$ cat src/rtl/lstm_mm_pkg.sv
// Shared parameters and types for the matrix-multiplication datapath.
// Tile fetch supports optional edge padding via the TILE_EDGE_PAD_EN macro.
package lstm_mm_pkg;

  localparam int DATA_WIDTH = 12;
  localparam int ADDR_WIDTH = 9;
  localparam int TILE_DIM   = 4;

  typedef enum logic [1:0] {
    IDLE  = 2'd0,
    FETCH = 2'd1,
    DRAIN = 2'd2,
    DONE  = 2'd3
  } fetch_state_e;

endpackage

$ cat src/rtl/tile_addr_gen.sv
// Row/column walker for one tile: tracks (r,c), the running row base address,
// the local tile index and, with TILE_EDGE_PAD_EN defined, whether the current
// element lies outside the valid region and must be zero-padded.
module tile_addr_gen
  import lstm_mm_pkg::*;
#(
  parameter int ADDR_WIDTH = lstm_mm_pkg::ADDR_WIDTH,
  parameter int TILE_DIM   = lstm_mm_pkg::TILE_DIM,
  parameter int LT_AW      = $clog2(TILE_DIM*TILE_DIM),
  parameter int VW         = $clog2(TILE_DIM+1)
) (
  input  logic                  clk,
  input  logic                  rst,
  input  logic                  load,
  input  logic                  advance,
  input  logic [ADDR_WIDTH-1:0] base_addr,
  input  logic [ADDR_WIDTH-1:0] row_stride,
  input  logic [VW-1:0]         valid_rows,
  input  logic [VW-1:0]         valid_cols,
  output logic [ADDR_WIDTH-1:0] addr,
  output logic [LT_AW-1:0]      idx,
  output logic                  pad,
  output logic                  last
);

  localparam int N = TILE_DIM * TILE_DIM;

  logic [VW-1:0]         r;
  logic [VW-1:0]         c;
  logic [ADDR_WIDTH-1:0] row_base;
  logic [ADDR_WIDTH-1:0] stride_q;

  // Walk the tile in row-major order; addresses wrap modulo 2^ADDR_WIDTH.
  always_ff @(posedge clk) begin
    if (!rst) begin
      r        <= '0;
      c        <= '0;
      idx      <= '0;
      row_base <= '0;
      stride_q <= '0;
      addr     <= '0;
    end else if (load) begin
      r        <= '0;
      c        <= '0;
      idx      <= '0;
      row_base <= base_addr;
      stride_q <= row_stride;
      addr     <= base_addr;
    end else if (advance) begin
      idx <= idx + LT_AW'(1);
      if (c == VW'(TILE_DIM-1)) begin
        c        <= '0;
        r        <= r + VW'(1);
        row_base <= row_base + stride_q;
        addr     <= row_base + stride_q;
      end else begin
        c    <= c + VW'(1);
        addr <= addr + ADDR_WIDTH'(1);
      end
    end
  end

  assign last = (idx == LT_AW'(N-1));

`ifdef TILE_EDGE_PAD_EN
  logic [VW-1:0] rows_q;
  logic [VW-1:0] cols_q;

  // Capture the in-bounds extent at start so later input changes are ignored.
  always_ff @(posedge clk) begin
    if (!rst) begin
      rows_q <= '0;
      cols_q <= '0;
    end else if (load) begin
      rows_q <= valid_rows;
      cols_q <= valid_cols;
    end
  end

  assign pad = (r >= rows_q) || (c >= cols_q);
`else
  // Extent inputs have no effect without padding; every element is read.
  logic unused_extent;
  assign unused_extent = ^{valid_rows, valid_cols};
  assign pad = 1'b0;
`endif

endmodule

$ cat src/rtl/tile_fetch.sv
// Tile fetch: copies one TILE_DIM x TILE_DIM tile from row-major global memory
// into the local tile memory, one element per non-held cycle, then pulses done.
// Optional edge zero-padding is enabled with the TILE_EDGE_PAD_EN macro.
//
// Handshake: start is accepted only in IDLE; gm_rd_en marks a read whose data
// arrives on gm_rd_data exactly one cycle later, at which point lt_wr_en is
// high with lt_addr/lt_data for that element. hold suppresses issue in FETCH.
module tile_fetch
  import lstm_mm_pkg::*;
#(
  parameter int DATA_WIDTH = lstm_mm_pkg::DATA_WIDTH,
  parameter int ADDR_WIDTH = lstm_mm_pkg::ADDR_WIDTH,
  parameter int TILE_DIM   = lstm_mm_pkg::TILE_DIM,
  parameter int LT_AW      = $clog2(TILE_DIM*TILE_DIM)
) (
  input  logic                           clk,
  input  logic                           rst,
  input  logic                           start,
  input  logic                           hold,
  input  logic [ADDR_WIDTH-1:0]          base_addr,
  input  logic [ADDR_WIDTH-1:0]          row_stride,
  input  logic [$clog2(TILE_DIM+1)-1:0]  valid_rows,
  input  logic [$clog2(TILE_DIM+1)-1:0]  valid_cols,
  output logic                           gm_rd_en,
  output logic [ADDR_WIDTH-1:0]          gm_addr,
  input  logic [DATA_WIDTH-1:0]          gm_rd_data,
  output logic                           lt_wr_en,
  output logic [LT_AW-1:0]               lt_addr,
  output logic [DATA_WIDTH-1:0]          lt_data,
  output logic                           busy,
  output logic                           done,
  output fetch_state_e                   dbg_state
);

  localparam int VW = $clog2(TILE_DIM+1);

  fetch_state_e     state;
  fetch_state_e     state_next;
  logic             load;
  logic             issue;
  logic             pad;
  logic             last;
  logic [LT_AW-1:0] idx;
  logic             pad_q;

  tile_addr_gen #(
    .ADDR_WIDTH (ADDR_WIDTH),
    .TILE_DIM   (TILE_DIM),
    .LT_AW      (LT_AW),
    .VW         (VW)
  ) u_addr_gen (
    .clk        (clk),
    .rst        (rst),
    .load       (load),
    .advance    (issue),
    .base_addr  (base_addr),
    .row_stride (row_stride),
    .valid_rows (valid_rows),
    .valid_cols (valid_cols),
    .addr       (gm_addr),
    .idx        (idx),
    .pad        (pad),
    .last       (last)
  );

  // State register.
  always_ff @(posedge clk) begin
    if (!rst) state <= IDLE;
    else      state <= state_next;
  end

  // Next-state logic plus the load/issue strobes for the address walker.
  always_comb begin
    state_next = state;
    load       = 1'b0;
    issue      = 1'b0;
    case (state)
      IDLE: begin
        if (start) begin
          load       = 1'b1;
          state_next = FETCH;
        end
      end
      FETCH: begin
        if (!hold) begin
          issue = 1'b1;
          if (last) state_next = DRAIN;
        end
      end
      DRAIN:   state_next = DONE;
      DONE:    state_next = IDLE;
      default: state_next = IDLE;
    endcase
  end

  // Write pipeline: one stage matching the global memory read latency.
  always_ff @(posedge clk) begin
    if (!rst) begin
      lt_wr_en <= 1'b0;
      lt_addr  <= '0;
      pad_q    <= 1'b0;
    end else begin
      lt_wr_en <= issue;
      if (issue) begin
        lt_addr <= idx;
        pad_q   <= pad;
      end
    end
  end

  assign gm_rd_en  = issue && !pad;
  assign lt_data   = (lt_wr_en && !pad_q) ? gm_rd_data : '0;
  assign busy      = (state != IDLE);
  assign done      = (state == DONE);
  assign dbg_state = state;

endmodule

$ cat config.mk
export PLATFORM = asap7
export DESIGN_NAME = tile_fetch
export DESIGN_NICKNAME = d
export VERILOG_FILES = /design/src/rtl/lstm_mm_pkg.sv /design/src/rtl/tile_addr_gen.sv /design/src/rtl/tile_fetch.sv
export SDC_FILE = /design/constraint.sdc
export NUM_CORES = 1
export LEC_CHECK = 0
export BUFFER_PORTS_ARGS = -buffer_cell BUFx2_ASAP7_75t_R
export CELL_PAD_IN_SITES_DETAIL_PLACEMENT = 1
export CELL_PAD_IN_SITES_GLOBAL_PLACEMENT = 2
export CORE_MARGIN = 1
export CORE_UTILIZATION = 37
export CORNER = BC
export DETAILED_ROUTE_END_ITERATION = 10
export MAX_ROUTING_LAYER = M5
export PLACE_DENSITY = 0.83
export SYNTH_ARGS = -nofsm -noshare
export SYNTH_HDL_FRONTEND = slang
export SYNTH_HIERARCHICAL = 1
export SYNTH_MINIMUM_KEEP_SIZE = 0
export SYNTH_SLANG_ARGS = --single-unit
$ cat constraint.sdc
# times in ps, capacitances in fF
create_clock -name clk -period 740 [get_ports clk]
set_clock_uncertainty 5 [all_clocks]
set_input_delay 37 -clock clk [delete_from_list [all_inputs] [get_ports clk]]
set_output_delay 37 -clock clk [all_outputs]
set_load 10 [all_outputs]
$ cat asap7_excerpts/config.mk
# From asap7/config.mk (excerpt)
# A value set with ?= is a default, which the design's own settings replace.
export DONT_USE_CELLS          = *x1p*_ASAP7* *xp*_ASAP7*
export DONT_USE_CELLS          += SDF* ICG*
export IO_PLACER_H             ?= M4
export IO_PLACER_V             ?= M5
export MIN_ROUTING_LAYER       ?= M2
export MIN_CLK_ROUTING_LAYER   ?= M4
export MAX_ROUTING_LAYER       ?= M7
$ cat asap7_excerpts/tech.lef
# From asap7/lef/asap7_tech_1x_201209.lef (excerpt)
LAYER M2
  TYPE ROUTING ;
  DIRECTION HORIZONTAL ;
  WIDTH 0.018 ;
  PITCH 0.045 0.036 ;
END M2
LAYER M3
  TYPE ROUTING ;
  DIRECTION VERTICAL ;
  PITCH 0.036 ;
  WIDTH 0.018 ;
END M3
LAYER M4
  TYPE ROUTING ;
  DIRECTION HORIZONTAL ;
  PITCH 0.048 ;
  WIDTH 0.024 ;
END M4
LAYER M5
  TYPE ROUTING ;
  DIRECTION VERTICAL ;
  PITCH 0.048 ;
  WIDTH 0.024 ;
END M5
LAYER M6
  TYPE ROUTING ;
  DIRECTION HORIZONTAL ;
  PITCH 0.064 ;
  WIDTH 0.032 ;
END M6
LAYER M7
  TYPE ROUTING ;
  DIRECTION VERTICAL ;
  PITCH 0.064 ;
  WIDTH 0.032 ;
  TYPE ROUTING ;
  DIRECTION VERTICAL ;
END M7
# From asap7/lef/asap7sc7p5t_28_R_1x_220121a.lef (excerpt)
SITE asap7sc7p5t
  CLASS CORE ;
  SIZE 0.054 BY 0.270 ;
END asap7sc7p5t
$ cat asap7_excerpts/setRC.tcl
# From asap7/setRC.tcl (excerpt)
# kohm/um and fF/um, for estimates until the routed wires are extracted.
set_layer_rc -layer M2 -resistance 4.62311E-02 -capacitance 1.84542E-01
set_layer_rc -layer M3 -resistance 3.63251E-02 -capacitance 1.53955E-01
set_layer_rc -layer M4 -resistance 2.03083E-02 -capacitance 1.89434E-01
set_layer_rc -layer M5 -resistance 1.93005E-02 -capacitance 1.71593E-01
set_layer_rc -layer M6 -resistance 1.18619E-02 -capacitance 1.76146E-01
set_layer_rc -layer M7 -resistance 1.25311E-02 -capacitance 1.47030E-01
set_wire_rc -signal -resistance 3.23151E-02 -capacitance 1.73323E-01
set_wire_rc -clock -resistance 5.13971E-02 -capacitance 1.44549E-01
$ cat asap7_excerpts/cells.lib
/* Parts of the Liberty data used for synthesis and timing (excerpt, values as in the source). It
   holds, for a selection of cell families, the type with the most total area after synthesis (run
   1). Some cells of the worst setup path after synthesis (run 1) are included. Some of that path's
   arcs have their delay table, with only the index points near the path's slews and loads. Where
   several tables fit an arc's edges, the slowest sets its delay; tables that set no delay on this
   path are left out. Further tables are examples, with their first few index points only. Units and
   nominal conditions, the same in each file, are given once. Everything else is left out. */
/* asap7/lib/NLDM/asap7sc7p5t_AO_RVT_FF_nldm_211120.lib.gz */
library (asap7sc7p5t_AO_RVT_FF_nldm_211120) {
  delay_model : table_lookup;
  capacitive_load_unit (1,ff);
  leakage_power_unit : "1pW";
  time_unit : "1ps";
  voltage_unit : "1V";
  input_threshold_pct_fall : 50;
  input_threshold_pct_rise : 50;
  nom_temperature : 0;
  nom_voltage : 0.77;
  output_threshold_pct_fall : 50;
  output_threshold_pct_rise : 50;
  slew_lower_threshold_pct_fall : 10;
  slew_lower_threshold_pct_rise : 10;
  slew_upper_threshold_pct_fall : 90;
  slew_upper_threshold_pct_rise : 90;
  operating_conditions (PVT_0P77V_0C) {
    process : 1;
    temperature : 0;
    voltage : 0.77;
  }
  lu_table_template (delay_template_7x7_x1) {
    variable_1 : input_net_transition;
    variable_2 : total_output_net_capacitance;
  }
  cell (AO221x1_ASAP7_75t_R) {
    area : 0.1458;
    pin (Y) {
      direction : output;
      function : "(A1 * A2) + (B1 * B2) + (C)";
      max_capacitance : 46.08;
      timing () {
        related_pin : "C";
        timing_sense : positive_unate;
        timing_type : combinational;
        when : "(A1 * !A2 * !B1 * !B2)";
        cell_rise (delay_template_7x7_x1) {
          index_1 ("5, 10");
          index_2 ("0.72, 1.44");
          values ( \
            "13.4807, 15.7211", \
            "15.1117, 17.3482" \
          );
        }
      }
    }
    pin (A1) {
      direction : input;
      capacitance : 0.524398;
    }
    pin (A2) {
      direction : input;
      capacitance : 0.490212;
    }
    pin (B1) {
      direction : input;
      capacitance : 0.570435;
    }
    pin (B2) {
      direction : input;
      capacitance : 0.537586;
    }
    pin (C) {
      direction : input;
      capacitance : 0.534412;
    }
  }
}
/* asap7/lib/NLDM/asap7sc7p5t_OA_RVT_FF_nldm_211120.lib.gz */
library (asap7sc7p5t_OA_RVT_FF_nldm_211120) {
  lu_table_template (delay_template_7x7_x1) {
    variable_1 : input_net_transition;
    variable_2 : total_output_net_capacitance;
  }
  cell (OA211x2_ASAP7_75t_R) {
    area : 0.11664;
    leakage_power () {
      value : 109.87;
    }
    pin (Y) {
      direction : output;
      function : "(A1 * B * C) + (A2 * B * C)";
      max_capacitance : 92.16;
    }
    pin (A1) {
      direction : input;
      capacitance : 0.541166;
    }
    pin (A2) {
      direction : input;
      capacitance : 0.570419;
    }
    pin (B) {
      direction : input;
      capacitance : 0.437017;
    }
    pin (C) {
      direction : input;
      capacitance : 0.447261;
    }
  }
  cell (OA21x2_ASAP7_75t_R) {
    area : 0.10206;
    pin (Y) {
      direction : output;
      function : "(A1 * B) + (A2 * B)";
      max_capacitance : 92.16;
      timing () {
        related_pin : "A2";
        timing_sense : positive_unate;
        timing_type : combinational;
        cell_rise (delay_template_7x7_x1) {
          index_1 ("10, 20");
          index_2 ("1.44, 2.88, 5.76");
          values ( \
            "16.5926, 19.1316, 23.4977", \
            "19.3188, 21.8512, 26.2193" \
          );
        }
      }
    }
    pin (A1) {
      direction : input;
      capacitance : 0.618357;
    }
    pin (A2) {
      direction : input;
      capacitance : 0.64849;
    }
    pin (B) {
      direction : input;
      capacitance : 0.636321;
    }
  }
}
/* asap7/lib/NLDM/asap7sc7p5t_SIMPLE_RVT_FF_nldm_211120.lib.gz */
library (asap7sc7p5t_SIMPLE_RVT_FF_nldm_250407) {
  lu_table_template (delay_template_7x7) {
    variable_1 : input_net_transition;
    variable_2 : total_output_net_capacitance;
  }
  cell (AND3x1_ASAP7_75t_R) {
    area : 0.08748;
    cell_leakage_power : 64.4823;
    leakage_power () {
      value : 64.4823;
    }
    pin (Y) {
      direction : output;
      function : "(A * B * C)";
      max_capacitance : 46.08;
    }
    pin (A) {
      direction : input;
      capacitance : 0.653322;
    }
    pin (B) {
      direction : input;
      capacitance : 0.612447;
    }
    pin (C) {
      direction : input;
      capacitance : 0.645417;
    }
  }
  cell (AND4x1_ASAP7_75t_R) {
    area : 0.10206;
    pin (Y) {
      direction : output;
      function : "(A * B * C * D)";
      max_capacitance : 46.08;
      timing () {
        related_pin : "C";
        timing_sense : positive_unate;
        timing_type : combinational;
        cell_rise (delay_template_7x7) {
          index_1 ("5, 10");
          index_2 ("0.72, 1.44");
          values ( \
            "21.228, 24.1138", \
            "21.9798, 24.868" \
          );
        }
      }
    }
    pin (A) {
      direction : input;
      capacitance : 0.65759;
    }
    pin (B) {
      direction : input;
      capacitance : 0.613859;
    }
    pin (C) {
      direction : input;
      capacitance : 0.612111;
    }
    pin (D) {
      direction : input;
      capacitance : 0.630056;
    }
  }
  cell (FAx1_ASAP7_75t_R) {
    area : 0.20412;
    pin (CON) {
      direction : output;
      function : "(!A * !B) + (!A * !CI) + (!B * !CI)";
      max_capacitance : 46.08;
      timing () {
        related_pin : "CI";
        timing_sense : negative_unate;
        timing_type : combinational;
        when : "(!A * B)";
        cell_rise (delay_template_7x7) {
          index_1 ("10, 20, 40");
          index_2 ("0.72, 1.44, 2.88");
          values ( \
            "14.9002, 18.8075, 26.4331", \
            "17.9819, 21.8717, 29.5052", \
            "23.0376, 27.7676, 35.8551" \
          );
        }
      }
    }
    pin (SN) {
      direction : output;
      function : "(A * B * !CI) + (A * !B * CI) + (!A * B * CI) + (!A * !B * !CI)";
      max_capacitance : 46.08;
    }
    pin (A) {
      direction : input;
      capacitance : 2.04328;
    }
    pin (B) {
      direction : input;
      capacitance : 2.24198;
    }
    pin (CI) {
      direction : input;
      capacitance : 1.65129;
    }
  }
  cell (NOR2x1_ASAP7_75t_R) {
    area : 0.08748;
    pin (Y) {
      direction : output;
      function : "(!A * !B)";
      max_capacitance : 46.08;
      timing () {
        related_pin : "A";
        timing_sense : negative_unate;
        timing_type : combinational;
        cell_fall (delay_template_7x7) {
          index_1 ("20, 40");
          index_2 ("1.44, 2.88, 5.76");
          values ( \
            "13.0528, 16.8839, 23.7075", \
            "16.8677, 21.8466, 29.9675" \
          );
        }
      }
    }
    pin (A) {
      direction : input;
      capacitance : 1.08944;
    }
    pin (B) {
      direction : input;
      capacitance : 1.10419;
    }
  }
  cell (XNOR2x2_ASAP7_75t_R) {
    area : 0.16038;
    cell_leakage_power : 154.365;
    leakage_power () {
      value : 154.365;
    }
    pin (Y) {
      direction : output;
      function : "(A * B) + (!A * !B)";
      max_capacitance : 92.16;
    }
    pin (A) {
      direction : input;
      capacitance : 1.08224;
    }
    pin (B) {
      direction : input;
      capacitance : 1.01434;
    }
  }
}
/* asap7/lib/NLDM/asap7sc7p5t_SEQ_RVT_FF_nldm_220123.lib */
library (asap7sc7p5t_SEQ_RVT_FF_nldm_220123) {
  power_lut_template (passive_power_template_7x1) {
    variable_1 : input_transition_time;
  }
  cell (DFFHQNx1_ASAP7_75t_R) {
    area : 0.2916;
    leakage_power () {
      value : 150.698;
    }
    pin (QN) {
      direction : output;
      function : "IQN";
      max_capacitance : 46.08;
    }
    pin (CLK) {
      direction : input;
      capacitance : 0.52201;
      internal_power () {
        when : "(!D * !QN)";
        fall_power (passive_power_template_7x1) {
          index_1 ("5, 10");
          values ( \
            "0.729938, 0.724046" \
          );
        }
      }
    }
    pin (D) {
      direction : input;
      capacitance : 0.62135;
    }
    ff (IQN,IQNN) {
      clocked_on : "CLK";
      next_state : "!D";
    }
  }
}
The excerpt's cells in the synthesized netlist (run 1)

Instances and area:

| library cell                  | number | area of all instances (sq um) |
|---|---|---|
| DFFHQNx1                      | 42     | 12.247 |
| OA211x2                       | 22     | 2.566 |
| AND3x1                        | 26     | 2.274 |
| XNOR2x2                       | 12     | 1.925 |
| OA21x2                        | 18     | 1.837 |
| NOR2x1                        | 12     | 1.050 |
| AO221x1                       | 6      | 0.875 |
| FAx1                          | 2      | 0.408 |
| AND4x1                        | 2      | 0.204 |
| types not in the excerpt (27) | 161    | 14.347 |
| total                         | 303    | 37.733 |

Cell delays on the worst setup path before layout (run 1)

No wires, ideal clock.

Path type: reg2reg
Launch clock arrival: 0.0 ps

Arcs:

| library cell | arc     | edge in and out | slew at the input (ps) | fanout | load (fF) | arc delay (ps) |
|---|---|---|---|---|---|---|
| DFFHQNx1     | CLK->QN | rise->rise      | 0.0                    | 3      | 3.05      | 41.5 |
| NOR2x1       | A->Y    | rise->fall      | 26.9                   | 1      | 1.65      | 15.0 |
| FAx1         | CI->CON | fall->rise      | 16.8                   | 2      | 1.76      | 22.6 |
| INVx1        | A->Y    | rise->fall      | 36.4                   | 1      | 1.65      | 13.3 |
| FAx1         | CI->CON | fall->rise      | 16.4                   | 2      | 2.16      | 24.6 |
| MAJx2        | C->Y    | rise->rise      | 40.5                   | 1      | 1.07      | 22.5 |
| MAJx2        | C->Y    | rise->rise      | 8.5                    | 2      | 2.15      | 19.2 |
| MAJx2        | C->Y    | rise->rise      | 11.8                   | 2      | 1.73      | 19.1 |
| OA21x2       | A2->Y   | rise->rise      | 10.6                   | 1      | 0.61      | 15.3 |
| AND4x1       | C->Y    | rise->rise      | 6.4                    | 1      | 0.53      | 20.7 |
| AO221x1      | C->Y    | rise->rise      | 9.3                    | 1      | 0.62      | 14.6 |

Data arrival time: 228.2 ps
Required time: 719.7 ps
Path slack: 491.4 ps

==> results of run 1 <==
[worst max-delay path by stage]
| stage | end | slack, ps | depth (start not counted) |
|---|---|---|---|
| finish | u_addr_gen/addr[2] | 382 | 6 |
| global route | u_addr_gen/addr[2] | 367 | 6 |
| CTS | u_addr_gen/addr[2] | 380 | 6 |
| detailed placement | u_addr_gen/addr[2] | 378 | 6 |
| global placement | u_addr_gen/addr[2] | 375 | 6 |
| floorplan | u_addr_gen/row_base[7] | 491 | 10 |
[routing by layer]
metal	vias up	track usage, %	wire length, um
M7	-	-	0
M6	0	-	0
M5	0	2.24	30
M4	30	1.81	44
M3	123	11.6	338
M2	1462	15.7	352
M1	1132	-	-
[state kept, by name, indices dropped and copies added (netlist names)]
| name | flops |
|---|---|
| u_addr_gen/row_base | 9 |
| lt_addr | 4 |
| u_addr_gen/c | 3 |
| dbg_state | 2 |
| pad_q | 1 |
| u_addr_gen/addr | 9 |
| lt_wr_en | 1 |
| u_addr_gen/stride_q | 9 |
| u_addr_gen/idx | 4 |
[layout by cell type (no fill, tap or decap), drive strengths merged, types with 3 or more instances in the layout]
cell / n
AND2: 16
AND3: 26
AND4: 4
AO21: 9
AO22: 3
AO221: 6
BUF: 71
DFFHQN: 42
INV: 41
MAJ: 7
NAND2: 19
NOR2: 12
OA21: 18
OA211: 22
OAI21: 4
OR2: 7
OR3: 8
OR4: 9
XNOR2: 13
XOR2: 8
[critical path, cell delays in order, from the launching register on]
cell and delay (ps):
DFFHQNx1 69, AND3x1 79, INVx1 90, AND2x2 47, AND2x2 25, AO221x1 24
OA21x2 17
[logic make-up (layout without fill, tap and decap cells)]
group	count (synthesis)	after routing	share of synthesized area, %
xor gates and xnor gates	21	21	8.96
and+or+nand+nor	102	102	24.6
other	1	1	0.116
buffers and inverters	59	112	9.04
adders and majority gates	9	9	3.52
AOI/OAI and AO/OA	69	69	21.3
DFF	42	42	32.5
[power by group]
part	leakage (nW)	internal [mW]	switching [mW]
Clock	0.304	0.0126	0.0268
Sequential	6.82	0.0923	0.00749
Combinational	21.0	0.0299	0.0317
[metrics by stage]
| stage | hold slack, ps | utilization (%) | setup slack (ps) | total power [mW] | instance area [um^2] |
|---|---|---|---|---|---|
| final | 9.58 | 43.4 | 382 | 0.201 | 43.6 |
| after global routing | 6.19 | 43.4 | 367 | 0.208 | 43.6 |
| after CTS | 8.13 | 43.4 | 380 | 0.203 | 43.6 |
| after detailed placement | 45.4 | 42.9 | 378 | 0.165 | 43.1 |
| after global placement | 45.0 | 42.9 | 375 | 0.165 | 43.1 |
| after floorplan | 32.2 | - | 491 | 0.154 | 37.7 |
[synthesized netlist by cell type, types with 2 or more instances]
| master | count | area share (%) |
|---|---|---|
| AO21x1 | 9 | 2.1 |
| FAx1 | 2 | 1.1 |
| AO22x1 | 3 | 1.0 |
| OR3x4 | 2 | 0.70 |
| MAJx2 | 7 | 2.4 |
| NOR2x1 | 12 | 2.8 |
| OA21x2 | 18 | 4.9 |
| OR4x1 | 7 | 1.9 |
| XOR2x2 | 8 | 3.4 |
| BUFx2 | 13 | 2.5 |
| AND2x2 | 16 | 3.7 |
| XNOR2x2 | 12 | 5.1 |
| AND4x2 | 2 | 0.62 |
| OR3x1 | 6 | 1.4 |
| OR2x2 | 7 | 1.6 |
| BUFx6f | 2 | 0.77 |
| OAI21x1 | 4 | 1.2 |
| AND4x1 | 2 | 0.54 |
| INVx1 | 39 | 4.5 |
| AOI22x1 | 2 | 0.77 |
| AND3x1 | 26 | 6.0 |
| DFFHQNx1 | 42 | 32 |
| OR4x2 | 2 | 0.62 |
| AO221x1 | 6 | 2.3 |
| NAND2x1 | 19 | 4.4 |
| OA211x2 | 22 | 6.8 |
| BUFx3 | 3 | 0.70 |
| AO32x1 | 2 | 0.62 |
[layout make-up]
cell class,count,share of cell area (%)
repair buffers,64,10.7
inverters,41,4.38
multi-input cells,201,50.6
flip-flops and latches,42,28.1
clock buffers,7,1.17
tie cells,1,0.100
well taps,74,4.95
==> results.md, run 1 <==
- Area of the core: 100 um^2
- Placed insts: 423
- Setup violators final: 0
- Yosys reg bits: 42
- Drt first pass iters: 3
- Post-route ant nets: 0
- Crit path capture type: flop
- Reg-to-Reg Start: dbg_state[1]
- Hold buffer count at cts: 0
- RSZ-0062 raised after global routing: no
- Global-route usage over all layers: 8.32%
- ANT cells: 0
- Hold Path Cell Cnt: 2
- Worst reg2reg setup slack: 382 ps
- Status: complete, no violations
- Yosys warning count: 33
- Yosys cell types: 36
- HP Start: row_stride[7]
- Clock Latency Late Sink: 39 ps
- Final hold violations: 0
- CTS root buf: BUFx2
- Syn-to-layout area delta: 15.5%
- Max-Cap Viols: 0
- Mapped Avg Cell Area: 0.125 um^2
- Syn Std Cell Area: 37.7 um^2
- LEAKAGE: 28.2 nW
- NumNets Final: 398
- Via count: 2,747
- Port Buffers: 64
- DR vias/cell: 6.39
- Relative slew slack: 49.2%
- Ys flop type: DFFHQNx1
- TritonCTS Sinks: 42
- Worst reg2reg path depth: 6
- CP Launch Type: flop
- H-tree levels: 2
- Seq/Total Area, Yosys: 32.5%
- Synthesized Nets: 345
- Max frequency: 2800 MHz
- Largest net degree at the start of global routing: 42
- DRT iter0 DRCs: 51
- Critical Path RT: 775 ps
- Gate Count Post-Synth: 303
- Power per cell area: 4610 nW/um^2
- Final WL: 766 um
- # rows: 37
- Residual overflow from global routing: 0
- Die X: 12.1 um
- Worst min path class: primary input to flop
- First-pass GRT wire length: 1.24 mm
- Final GP Congestion: 0.526
- Wire per inst: 1.78 um
- Final period util: 48.3%
- Remaining DRCs: 0
- Max Slew Vio Count: 0
- Initial Util: 37.6%
- Worst-case clock buffer depth: 2
- Post_cts resized: 0
- Die area: 146 um^2
- Critical path origin: dbg_state[1]
- I/O Pins: 71
- Worst Path Arrival: 393 ps
- VDD IR max: 0.00109 V
- Setup CP Type: flop to flop
- Hold Path End: u_addr_gen/stride_q[7]
- Post-layout min period: 358 ps
- Fillcell total: 688
- Worst Max-Slew Pin Slew: 162 ps
- Post-CTS setup buffer count: 0
- CTS tree: built
- Die Ht: 12.1 um
- Setup TNS: 0 ps
- Area of the multi-input gates: 22.0 um^2
- Cell Count, Final, Fillers Out: 430
- Detailed Place HPWL: 581 um
- Asr flop ratio synth: 0%
- Seq. cell area: 12.2 um^2
- Fraction of layout instances using a drive strength above 1: 48.0%
- Clock Pin Slew Worst Setup and Hold Paths: 27 ps
- CTS Buf Count: 5
- Crit-path max FO: 26
- Vias in the first global route: 2,732
- R2r endpoint: u_addr_gen/addr[2]
Note: power is estimated with default switching activity, not from simulation.
==> run 2: changes to the inputs <==
- ABC_AREA: default -> 1
- CORE_UTILIZATION: 37 -> 35
- PLACE_DENSITY: 0.83 -> 0.78
- clock period: 740 -> 340 ps (I/O delays scaled with it)
==> results.md, run 2 <==
- Status: complete, no violations
- TritonCTS Sinks: 42
- Most frequent cells in the layout: BUFx2, INVx1, DFFHQNx1
- Die area: 166 um^2
- Reg-to-Reg Start: dbg_state[1]
- Worst Path Arrival: 306 ps
- Ys flop type: DFFHQNx1
- Worst-case clock buffer depth: 2
- WL M4: 43 um
- CTS root buf: BUFx4
- Asr flop ratio synth: 0%
- DR WL M3: 424 um
- Yosys warning count: 33
- Overall power: 564 uW
- Hold Path Cell Cnt: 2
- Cell Count, Final, Fillers Out: 514
- Global-route usage over all layers: 8.62%
- Max Slew Vio Count: 0
- Yosys reg bits: 42
- NumNets Final: 475
- Area share of the largest cell type after synthesis: 29.5%
- Setup violators final: 0
- Port Buffers: 64
- Detailed Place HPWL: 703 um
- Synth area leader: DFFHQNx1
- Placed insts: 477
- Final WL: 879 um
- Power per cell area: 11,100 nW/um^2
- VDD IR max: 0.00313 V
- Initial Util: 35.4%
- ANT cells: 0
- Dpl cell area: 47.9 um^2
- Biggest regs: u_addr_gen/addr x9, u_addr_gen/row_base x9, u_addr_gen/stride_q x9
- Synth top area cells: DFFHQNx1, AOI21x1, OA21x2
- M2 WL: 361 um
- Critical Path RT: 371 ps
- H-tree levels: 2
- I/O Pins: 71
- Setup Slack @ Placement: 64.3 ps
- DRT iter0 DRCs: 62
- Max frequency: 3640 MHz
- Crit-path max FO: 10
- Fillcell total: 805
- DR vias/cell: 5.97
- Crit path capture type: flop
- Setup CP Type: flop to flop
- First-pass GRT wire length: 1.43 mm
- Worst reg2reg setup slack: 65 ps
- R2r endpoint: u_addr_gen/row_base[1]
- Final hold violations: 0
- Worst reg2reg path depth: 6
- Die Ht: 12.9 um
- Largest net degree at the start of global routing: 20
- Yosys cell types: 39
- Mapped Avg Cell Area: 0.122 um^2
- Vias in the first global route: 3,131
- CTS tree: built
- CP Launch Type: flop
- Post-route ant nets: 0
- Most common cell in the netlist: INVx1
- CTS Buf Count: 5
- Gate Count Post-Synth: 342
- # rows: 40
- Seq/Total Area, Yosys: 29.5%
- Syn-to-layout area delta: 22.1%
- Fraction of layout instances using a drive strength above 1: 44.2%
- Residual overflow from global routing: 0
- Relative slew slack: 75.5%
- Worst min path class: primary input to flop
- Hold Path End: u_addr_gen/row_base[0]
- HP Start: rst
- Clock Pin Slew Worst Setup and Hold Paths: 20 ps
- Most common cell after layout, fill and taps aside: BUFx2
- Post-layout min period: 275 ps
- LEAKAGE: 31.0 nW
- Area of the core: 117 um^2
- Synthesized Nets: 384
- Clock Latency Late Sink: 43 ps
- Remaining DRCs: 0
- Syn Std Cell Area: 41.6 um^2
- Final GP Congestion: 0.543
- Final period util: 80.7%
- Worst Max-Slew Pin Slew: 78.4 ps
- Design Area, Final: 50.7 um^2
- Die X: 12.9 um
- Via count: 3,069
- Setup TNS: 0 ps
- RSZ-0062 raised after global routing: no
- Most frequent cells after synthesis: INVx1, DFFHQNx1, OA21x2, AOI21x1, NOR2x1
- Max-Cap Viols: 0
- Wire per inst: 1.71 um
- Drt first pass iters: 3
- Final WS setup: 65.5 ps
run 2: metal layers:
metal	up-vias	part of all wire, %	track usage, %
M1	1284	-	-
M2	1620	41	14.9
M3	109	48	13.1
M4	56	4.9	1.90
M5	0	5.5	2.43
M6	0	0	-
M7	-	0	-
run 2: per-stage QoR:
stage / hold slack (ps) / utilization (%)
after CTS: 2.55 / 43.3
after floorplan: 12.6 / -
final: 4.14 / 43.3
after detailed placement: 28.9 / 40.8
after global routing: 3.72 / 43.3
after global placement: 28.8 / 40.8
run 2: layout make-up:
cell class | count | area, um^2 | area share, %
Sequential cell | 42 | 12.2 | 24.1
Timing Repair Buffer | 97 | 7.13 | 14.1
Clock inverter | 2 | 0.146 | 0.287
Clock buffer | 6 | 0.627 | 1.24
Inverter | 60 | 2.95 | 5.80
Multi-Input combinational cell | 226 | 25.3 | 49.8
Tap cell | 80 | 2.33 | 4.60
Tie cell | 1 | 0.0437 | 0.0862
run 2: how the worst max path moves through the flow:
stage,startpoint,cells past startpoint,endpoint
after floorplan,dbg_state[1],8,u_addr_gen/row_base[1]
after global placement,dbg_state[1],6,u_addr_gen/row_base[1]
after detailed placement,dbg_state[1],6,u_addr_gen/row_base[1]
after CTS,dbg_state[1],6,u_addr_gen/row_base[1]
after global routing,dbg_state[1],6,u_addr_gen/row_base[1]
final,dbg_state[1],6,u_addr_gen/row_base[1]
run 2: worst max-delay path, stage by stage, from the launching register on:
cell	delay (ps)
DFFHQNx1	59
NAND2x1	41
NOR2x1	44
AO21x1	49
INVx2	29
OA21x2	23
OA21x2	15
run 2: timing repair:
| action | CTS | global route |
|---|---|---|
| hold buffers | 29 | 0 |
| setup buffers | 0 | 0 |
| hold endpoints to repair | 27 | 0 |
| resized for setup | 0 | 0 |
run 2: kinds of logic (layout without fill, tap and decap cells):
kind of cell	Yosys count	after routing	synth area share, %
other	1	1	0.105
adders and majority gates	4	4	1.61
buffers and inverters	73	165	9.61
and+or+nand+nor	106	106	26.9
DFF	42	42	29.5
xor gates and xnor gates	13	13	5.05
AOI/OAI and AO/OA	103	103	27.3
run 2: power breakdown:
part,internal [mW],total (mW),switching (mW)
clock,0.0457,0.115,0.0693
combinational,0.0928,0.218,0.125
sequential,0.209,0.231,0.0221
==> run 3: changes to the inputs <==
- CORE_UTILIZATION: 35 -> 31
- PLACE_DENSITY: 0.78 -> 0.73
- clock period: 340 -> 242 ps (I/O delays scaled with it)
==> results.md, run 3 (synthesis results as in run 2) <==
- Status: complete, no violations
- Initial Util: 31.9%
- Most common cell after layout, fill and taps aside: BUFx2
- Setup TNS: 0 ps
- Most frequent cells in the layout: BUFx2, INVx1, DFFHQNx1
- Die Ht: 13.6 um
- Fraction of layout instances using a drive strength above 1: 45.6%
- TritonCTS Sinks: 42
- Drt first pass iters: 4
- Setup CP Type: flop to flop
- Post_cts resized: 0
- Area of the core: 130 um^2
- Max-Cap Viols: 0
- Overall power: 793 uW
- First-pass GRT wire length: 1.45 mm
- WL M4: 27 um
- Critical Path RT: 270 ps
- CTS root buf: BUFx4
- Clock Latency Late Sink: 42 ps
- Worst-case clock buffer depth: 2
- Die X: 13.6 um
- Cell Count, Final, Fillers Out: 525
- Final hold violations: 0
- Top layer in use: M5
- # rows: 42
- Crit path capture type: flop
- Final period util: 93.1%
- Via count: 3,054
- Post-CTS setup buffer count: 0
- CP Launch Type: flop
- Worst min path class: primary input to flop
- Max frequency: 4440 MHz
- Critical path cell sequence: NAND2x2, NOR2x1, BUFx6f, NOR2x1, INVx1, OA21x2, OA21x2, AOI21x1
- Die area: 184 um^2
- Worst Max-Slew Pin Slew: 75.9 ps
- Final WL: 884 um
- Wire per inst: 1.68 um
- DR vias/cell: 5.82
- Crit-path max FO: 11
- Setup violators final: 0
- Relative slew slack: 76.3%
- Syn-to-layout area delta: 24.1%
- Seq. cell area: 12.3 um^2
- Port Buffers: 64
- DR WL M3: 403 um
- NumNets Final: 482
- Placed insts: 485
- DRT iter0 DRCs: 31
- H-tree levels: 2
- CTS tree: built
- VDD IR max: 0.00369 V
- Final GP Congestion: 0.560
- Post-route ant nets: 0
- Global-route usage over all layers: 8.03%
- Fillcell total: 861
- Vias in the first global route: 3,127
- Remaining DRCs: 0
- I/O Pins: 71
- Residual overflow from global routing: 0
- Biggest regs: u_addr_gen/addr x9, u_addr_gen/row_base x9, u_addr_gen/stride_q x9
- Hold buffer count at cts: 32
- ANT cells: 0
- Detailed Place HPWL: 716 um
- Crit path buf inv count: 2
- Power per cell area: 15,400 nW/um^2
- Post-layout min period: 225 ps
- Largest net degree at the start of global routing: 20
- Area of the multi-input gates: 25.3 um^2
- Max Slew Vio Count: 0
- Critical path's slowest cell: DFFHQNx2
- Worst Path Arrival: 253 ps
- Clock Pin Slew Worst Setup and Hold Paths: 19 ps
- LEAKAGE: 31.7 nW
- Largest stage delay, worst path: 59 ps
- Worst reg2reg setup slack: 17 ps
- M2 WL: 400 um
- CTS Buf Count: 5
- CP top delay family: simple AND/OR/NAND/NOR gates
- RSZ-0062 raised after global routing: no
[run 3: cell types whose count changed in the layout (fill, tap and decap cells not counted), sizes merged]
cell / previous run / this run
BUF: 103 / 111
INV: 62 / 61
[run 3: worst paths after layout]
kind / startpoint / to / cells after the start
worst max-delay path: dbg_state[0] / u_addr_gen/addr[2] / 8
worst min-delay path: rst / u_addr_gen/addr[3] / 2
worst max register to register: dbg_state[0] / u_addr_gen/addr[2] / 8
worst min register to register: u_addr_gen/idx[3] / u_addr_gen/idx[3] / 1
[run 3: area by class of cell]
cell class / instances / area share (%)
multi-input cells: 226 / 49.1
flip-flops and latches: 42 / 23.8
repair buffers: 104 / 15.2
inverters: 60 / 5.71
well taps: 84 / 4.75
clock buffers: 7 / 1.27
clock inverters: 1 / 0.141
tie cells: 1 / 0.0848
[run 3: worst register-to-register path, stage delays in order, from the launching register on]
cell      delay (ps)
DFFHQNx2          59
NAND2x2           17
NOR2x1            26
BUFx6f            26
NOR2x1            20
INVx1             22
OA21x2            21
OA21x2            13
AOI21x1            8
[run 3: routing by layer]
| layer | global-route usage, % | vias to the layer above |
|---|---|---|
| M3 | 11.7 | 89 |
| M7 | - | - |
| M2 | 14.2 | 1613 |
| M5 | 2.76 | 0 |
| M6 | - | 0 |
| M1 | - | 1299 |
| M4 | 1.47 | 53 |
[run 3: metrics by stage]
step	util (%)	hold slack, ps	worst slack (ps)	cell area (um^2)
6_report	39.5	1.02	16.7	51.6
5_1_grt	39.5	0.00722	5.53	51.6
4_1_cts	39.5	0.238	14.7	51.6
3_5_place_dp	37.2	23.9	16.0	48.5
3_3_place_gp	37.2	23.9	17.7	48.5
2_1_floorplan	-	7.66	4.41	41.6
[run 3: report_power, final]
part / internal [mW] / switching [mW] / total, mW
logic: 0.137 / 0.180 / 0.317
clock network: 0.0625 / 0.0883 / 0.151
registers: 0.294 / 0.0302 / 0.325
